## config.mk

```make
export PLATFORM = ihp-sg13g2
export DESIGN_NAME = product_accumulator
export DESIGN_NICKNAME = d
export VERILOG_FILES = /design/src/rtl/mac_pkg.sv /design/src/rtl/sat_add.sv /design/src/rtl/product_accumulator.sv
export SDC_FILE = /design/constraint.sdc
export NUM_CORES = 1
export LEC_CHECK = 0
export BUFFER_PORTS_ARGS = -buffer_cell sg13g2_buf_2
export CAP_MARGIN = 40
export CELL_PAD_IN_SITES_DETAIL_PLACEMENT = 1
export CELL_PAD_IN_SITES_GLOBAL_PLACEMENT = 1
export CORE_ASPECT_RATIO = 0.6
export CORE_MARGIN = 20
export CORE_UTILIZATION = 25
export DETAILED_ROUTE_END_ITERATION = 10
export PLACE_DENSITY_LB_ADDON = 0.1
export REMOVE_ABC_BUFFERS = 1
export SYNTH_ARGS = -nofsm -noshare
export SYNTH_HDL_FRONTEND = slang
export SYNTH_SLANG_ARGS = --single-unit
```

## constraint.sdc

```tcl
create_clock -name clk -period 1.9 [get_ports clk]
set_input_delay 0.095 -clock clk [delete_from_list [all_inputs] [get_ports clk]]
set_output_delay 0.095 -clock clk [all_outputs]
set_load 0.02 [all_outputs]
```

## src/rtl/mac_pkg.sv

```systemverilog
// Shared types and default widths for the multiply-accumulate datapath.
package mac_pkg;

    typedef enum logic {
        ACCUM = 1'b0,
        HOLD  = 1'b1
    } acc_state_t;

    localparam int MAC_PROD_W  = 8;
    localparam int MAC_ACC_W   = 16;
    localparam int MAC_MAX_LEN = 16;

endpackage

```

## src/rtl/sat_add.sv

```systemverilog
// Combinational accumulator adder: zero-extends b, reports the carry out of ACC_W
// and optionally clamps the sum to all-ones when that carry occurs.
module sat_add #(
    parameter int ACC_W    = 16,
    parameter int B_W      = 8,
    parameter int SATURATE = 1
) (
    input  logic [ACC_W-1:0] a,
    input  logic [B_W-1:0]   b,
    output logic [ACC_W-1:0] sum,
    output logic             carry
);

    logic [ACC_W:0] full;

    assign full  = {1'b0, a} + (ACC_W + 1)'(b);
    assign carry = full[ACC_W];
    assign sum   = ((SATURATE != 0) && carry) ? '1 : full[ACC_W-1:0];

endmodule

```

## src/rtl/product_accumulator.sv

```systemverilog
// Accumulates blocks of multiplier products and presents each closed block as a
// registered result. Handshakes: a transfer happens on a rising edge where valid && ready.
module product_accumulator
    import mac_pkg::*;
#(
    parameter int PROD_W   = MAC_PROD_W,
    parameter int ACC_W    = MAC_ACC_W,
    parameter int MAX_LEN  = MAC_MAX_LEN,
    parameter int SATURATE = 1,
    parameter int CNT_W    = $clog2(MAX_LEN + 1)
) (
    input  logic              clk,
    input  logic              rst,
    input  logic              in_valid,
    output logic              in_ready,
    input  logic [PROD_W-1:0] in_prod,
    input  logic              in_last,
    output logic              out_valid,
    input  logic              out_ready,
    output logic [ACC_W-1:0]  out_sum,
    output logic [CNT_W-1:0]  out_count,
    output logic              out_ovf,
    output logic              dbg_state
);

    acc_state_t       state;
    logic [ACC_W-1:0] acc;
    logic [ACC_W-1:0] acc_next;
    logic             carry;
    logic [CNT_W-1:0] cnt;
    logic [CNT_W-1:0] cnt_next;
    logic             ovf;
    logic             ovf_next;
    logic             accept;
    logic             close;

    sat_add #(
        .ACC_W   (ACC_W),
        .B_W     (PROD_W),
        .SATURATE(SATURATE)
    ) u_add (
        .a    (acc),
        .b    (in_prod),
        .sum  (acc_next),
        .carry(carry)
    );

    // Both handshake outputs are pure functions of state, so no input reaches them combinationally.
    assign in_ready  = (state == ACCUM);
    assign out_valid = (state == HOLD);
    assign dbg_state = state;

    assign accept   = in_valid && in_ready;
    assign cnt_next = cnt + CNT_W'(1);
    assign ovf_next = ovf | carry;
    assign close    = in_last || (cnt_next == CNT_W'(MAX_LEN));

    always_ff @(posedge clk) begin
        if (rst) begin
            state     <= ACCUM;
            acc       <= '0;
            cnt       <= '0;
            ovf       <= 1'b0;
            out_sum   <= '0;
            out_count <= '0;
            out_ovf   <= 1'b0;
        end else if (state == ACCUM) begin
            if (accept) begin
                acc <= acc_next;
                cnt <= cnt_next;
                ovf <= ovf_next;
                if (close) begin
                    out_sum   <= acc_next;
                    out_count <= cnt_next;
                    out_ovf   <= ovf_next;
                    state     <= HOLD;
                end
            end
        end else begin
            // Result registers keep their values after the handshake; only the running block clears.
            if (out_ready) begin
                acc   <= '0;
                cnt   <= '0;
                ovf   <= 1'b0;
                state <= ACCUM;
            end
        end
    end

endmodule

```

Word-level counts from Yosys, hierarchy flattened
Index checks and enable logic that the tools add are counted.
W data, S select, Z words.
{"block": "classes", "addsub": 2, "n_eq_ne": 2, "mux": 14, "n_bitwise": 2, "n_reduce_logical": 5}
{"operator": "$mux W16", "count": 4}
{"operator": "$add A16 B8 Y17", "count": 1}
{"operator": "$mux W5", "count": 3}
{"operator": "$mux W1", "count": 7}
{"operator": "$add A5 B1 Y5 const B", "count": 1}
{"operator": "$eq A5 B5 Y1 const B", "count": 1}
{"operator": "$reduce_and A3 Y1", "count": 1}
{"operator": "$ne A2 B2 Y1 const B", "count": 1}
{"operator": "$reduce_and A2 Y1", "count": 1}
{"operator": "$reduce_bool A2 Y1", "count": 1}
{"operator": "$logic_and A1 B1 Y1", "count": 1}
{"operator": "$logic_or A1 B1 Y1", "count": 1}
{"operator": "$not A1 Y1", "count": 1}
{"operator": "$or A1 B1 Y1", "count": 1}
{"block": "word_totals", "register_bits": 45, "input_bits": 13, "output_inout_bits": 25}

Depth between registers and ports, before layout
{"block": "logic_depth", "depth_word": 6, "ltp_mapped": 9, "ltp_nobuf": 7}

Modules after synthesis
A second synthesis with hierarchy kept.
{"block": "hier_totals", "hier_cells": 315, "area_unflattened_um2": 4954.3}
{"mod": "product_accumulator", "n_inst": 1, "cells_each": 199, "area_per_inst_um2": 3827.7}
{"mod": "sat_add", "n_inst": 1, "cells_each": 116, "area_per_inst_um2": 1126.6}

Worst setup path before layout
Ideal clock, no wire load.
{"block": "synth_path", "kind": "register to register", "startpoint": "register acc[0]", "endpoint": "register out_sum[11]", "setup_time_ps": 129, "arrival_time_ps": 1203, "slack_ps": 568, "path_stages_with_launch": 10, "synth_period_minus_slack_ps": 1332, "path_cell_list": "dfrbpq_1 > and2_2 > a21o_1 > a21o_2 > a221oi_1 > buf_4 > buf_16 > mux2_1 > o21ai_1 > a21oi_1"}
{"block": "synth_via", "elab_chain_len": 2}
{"item": "from (decl)", "line_no": "product_accumulator.sv:27", "text": "logic [ACC_W-1:0] acc;"}
{"item": "from (signal assigned)", "line_no": "product_accumulator.sv:69", "text": "acc <= acc_next;"}
{"item": "$add A16 B8 Y17", "line_no": "sat_add.sv:16", "text": "assign full = {1'b0, a} + (ACC_W + 1)'(b);"}
{"item": "$mux W16", "line_no": "sat_add.sv:18", "text": "assign sum = ((SATURATE != 0) && carry) ? '1 : full[ACC_W-1:0];"}
{"item": "to (signal assigned)", "line_no": "product_accumulator.sv:73", "text": "out_sum <= acc_next;"}
{"item": "to (decl)", "line_no": "product_accumulator.sv:20", "text": "output logic [ACC_W-1:0] out_sum,"}
No other way between the ends.
A chain may end at the register's enable or synchronous reset.

Worst setup path in the final report
{"block": "layout_path", "startpoint": "register acc[0]", "endpoint": "register acc[13]"}
{"block": "layout_via", "elab_chain_len": 4}
{"item": "$add A16 B8 Y17", "line_no": "sat_add.sv:16"}
{"item": "$mux W16", "line_no": "sat_add.sv:18"}
{"item": "$mux W16", "line_no": "product_accumulator.sv:68", "text": "if (accept) begin"}
{"item": "$mux W16", "line_no": "product_accumulator.sv:67", "text": "end else if (state == ACCUM) begin"}
No other way between the ends. The select of a mux whose other input is x is not followed.

==> run_results.csv <==
group,metric,value,unit
status,status,"completed",
pwr,ir_drop,3890,uV
critical_path,cp-end-kind,"flip-flop",
critical_path,reg2reg_from,"acc[0]",
timing,drv_fanout,0,
timing,finClkSkew,0.00412,ns
floorplanning,start_util,26.4,%
clock_tree,post-cts-setup-buffer-count,0,
place,placed_area,5480,um2
layout,multi_input_area,2380,um2
floorplanning,dieWidth,219,um
layout,areaGrowthSynthToFinish,18.8,%
place,dp_cells,407,
pwr,power_density,396,nW/um2
critical_path,crit_chain,"and2_2 -> a21o_1 -> a21o_2 -> a221oi_1 -> buf_1 -> buf_1 -> or2_1 -> nor4_1 -> nor4_2",
synthesis,synthCells,316,
clock_tree,cts_max_path_buffers,2,
grt,grt_util_all_layers,4.96,%
critical_path,crit_path_start_kind,"flip-flop",
clock_tree,cts_tree,"built",
layout,layout_commonest_cell,"nor2_1",
timing,slew_viol_final,0,
route,vias_per_cell,5.79,
job,maxCapViolCount,0,
timing,report.final.setup_viol,0,
critical_path,cp_max_fo,7,
synthesis,syn_area_per_cell,15.2,um2
timing,rsz0062_at_grt,"false",
place,hpwl,9.26,mm
floorplanning,die_y,147,um
synthesis,synth_cell_types,34,
synthesis,yosysWarnings,1,
hold_path,min_path_type,"input port to flip-flop",
timing,clock.fmax,583,MHz
critical_path,critical_path.most_common_cell,"buf_1",
floorplanning,row_count,27,
place,finalWeightedCongestion,0.485,
route,drtIter0Drc,73,
critical_path,path_delay_family,"compound AO/OA/AOI/OAI gates",
critical_path,critPathMaxStageDelay,0.29,ns
timing,slew_headroom,81.9,%
critical_path,cp_num_buf_inv,2,
grt,grt_max_degree,9,
timing,fin_crit_sh,90.2,%
pwr,power_leakage,763,nW
route,routed-via-count,2428,
synthesis,synth_compound_area_share,19.2,%
layout,finish.instance_area,5710,um2
critical_path,cp.arrival,1.76,ns
route,postRouteAntennaNets,0,
clock_tree,clk_latency,0.18,ns
place,port_buffers,37,
floorplanning,fp.coreArea,18200,um2
place,place_ws,0.183,ns
timing,worstMarginPinSlew,0.454,ns
grt,antenna_found_initial,0,
clock_tree,clock-root-buffer,"buf_8",
synthesis,synth_xor_area_share,4.83,%
route,wl,11.6,mm
synthesis,synthMuxAreaShare,1.96,%
critical_path,cp.required,1.94,ns
critical_path,crit_start,"acc[0]",
timing,hold_viol,0,
critical_path,crit_type,"flip-flop to flip-flop",
grt,grt_pass1_wl,18.2,mm
layout,seqCellArea,2200,um2
synthesis,yosys.area_share.simple,23.4,%
layout,nFillCells,1362,
clock_tree,clkSinkCount,45,
timing,post-route-min-period,1.71,ns
timing,final.setup.worst_slack,0.185,ns
floorplanning,die_area,32300,um2
synthesis,synth_flop_cell,"dfrbpq_1",
layout,stdcell_count,419,
hold_path,min_from,"rst",
clock_tree,cts_max_level,3,
clock_tree,clk_transition_reported_paths,0.03,ns
synthesis,ys_seq_area_share,45.9,%
route,drc,0,
grt,grt_overflow,0,
synthesis,synth_area,4800,um2
clock_tree,cts_made_buffers,9,
clock_tree,post_cts_resized,0,
synthesis,ys_seq_elements,45,
floorplanning,tap-cell-count,0,
synthesis,synth_comb_area_leader,"simple AND/OR/NAND/NOR gates",
layout,n_antenna_cell,0,
layout,drive_gt1_share,13.6,%
clock_tree,cts_hold_buffers,0,
pwr,power,0.00226,W
floorplanning,io_pins,38,
grt,grt_pass1_vias,2848,
layout,layout_common_cells,"nor2_1 (50), a21oi_1 (48), dfrbpq_1 (45), tiehi (45), buf_2 (38)",
timing,final.setup.tns,0,ns
critical_path,cp_slowest_cell,"a221oi_1",
layout,nNetsFinal,431,
route,wl_per_cell,27.6,um
route,drt_pass1_iterations,4,
## registers in the layout, indices dropped and copies added, names as in the netlist
signal and flops:
acc 16, out_sum 16, cnt 5, out_count 5, dbg_state 1, out_ovf 1
ovf 1
## cell type report
type,instances,area share (%)
timing repair buffer,63,9.22
multi-input combinational,245,41.6
inverter,9,0.858
tie,45,5.72
clock inverter,3,0.286
sequential,45,38.6
clock buffer,9,3.72
## where the power goes
| part | switching (W) | internal [W] | total [W] |
|---|---|---|---|
| clock | 0.000259 | 0.000353 | 0.000613 |
| sequential | 0.0000288 | 0.00134 | 0.00137 |
| combinational | 0.000176 | 0.000103 | 0.000279 |
## cells in the mapped netlist, types with 4 or more instances
| library cell | instances | share of area, % |
|---|---|---|
| a221oi_1 | 8 | 2.4 |
| nor2_1 | 50 | 7.6 |
| nand3_1 | 9 | 1.7 |
| nor2b_1 | 4 | 0.76 |
| and2_1 | 5 | 0.94 |
| a21oi_1 | 48 | 9.1 |
| nor3_1 | 14 | 2.6 |
| a21o_1 | 6 | 1.6 |
| or2_1 | 6 | 1.1 |
| o21ai_1 | 25 | 4.7 |
| dfrbpq_1 | 45 | 46 |
| inv_1 | 9 | 1.0 |
| buf_1 | 13 | 2.0 |
| xor2_1 | 5 | 1.5 |
| a22oi_1 | 5 | 1.1 |
| xnor2_1 | 11 | 3.3 |
| nand2_1 | 23 | 3.5 |
## kinds of logic (layout without fill, tap and decap cells)
family	after synthesis	after routing
xor+xnor	16	16
compound gates	93	93
flops	45	45
mux	5	5
other cells	1	45
simple gates	131	131
buf+inv	25	84
## worst paths after layout
| path | slack, ns | endpoint | cells past startpoint |
|---|---|---|---|
| min | 0.09 | out_count[2] | 2 |
| min reg2reg | 0.30 | out_sum[8] | 2 |
| max reg2reg | 0.19 | acc[13] | 9 |
| max | 0.19 | acc[13] | 9 |
## layer usage
metal / wire (um) / GRT usage, % / vias to the layer above
Metal1: - / - / 1292
Metal2: 5590 / 10.3 / 1128
Metal3: 5920 / 9.53 / 6
Metal4: 11 / 0 / 2
Metal5: 38 / 0 / -
## stage by stage
stage	utilization [%]	hold slack, ns
global placement	30.1	0.275
CTS	31.3	0.0868
global route	31.3	0.0900
finish	31.3	0.0929
floorplan	-	0.148
detailed placement	30.1	0.285
No activity file was read; power rests on OpenSTA's default activity.
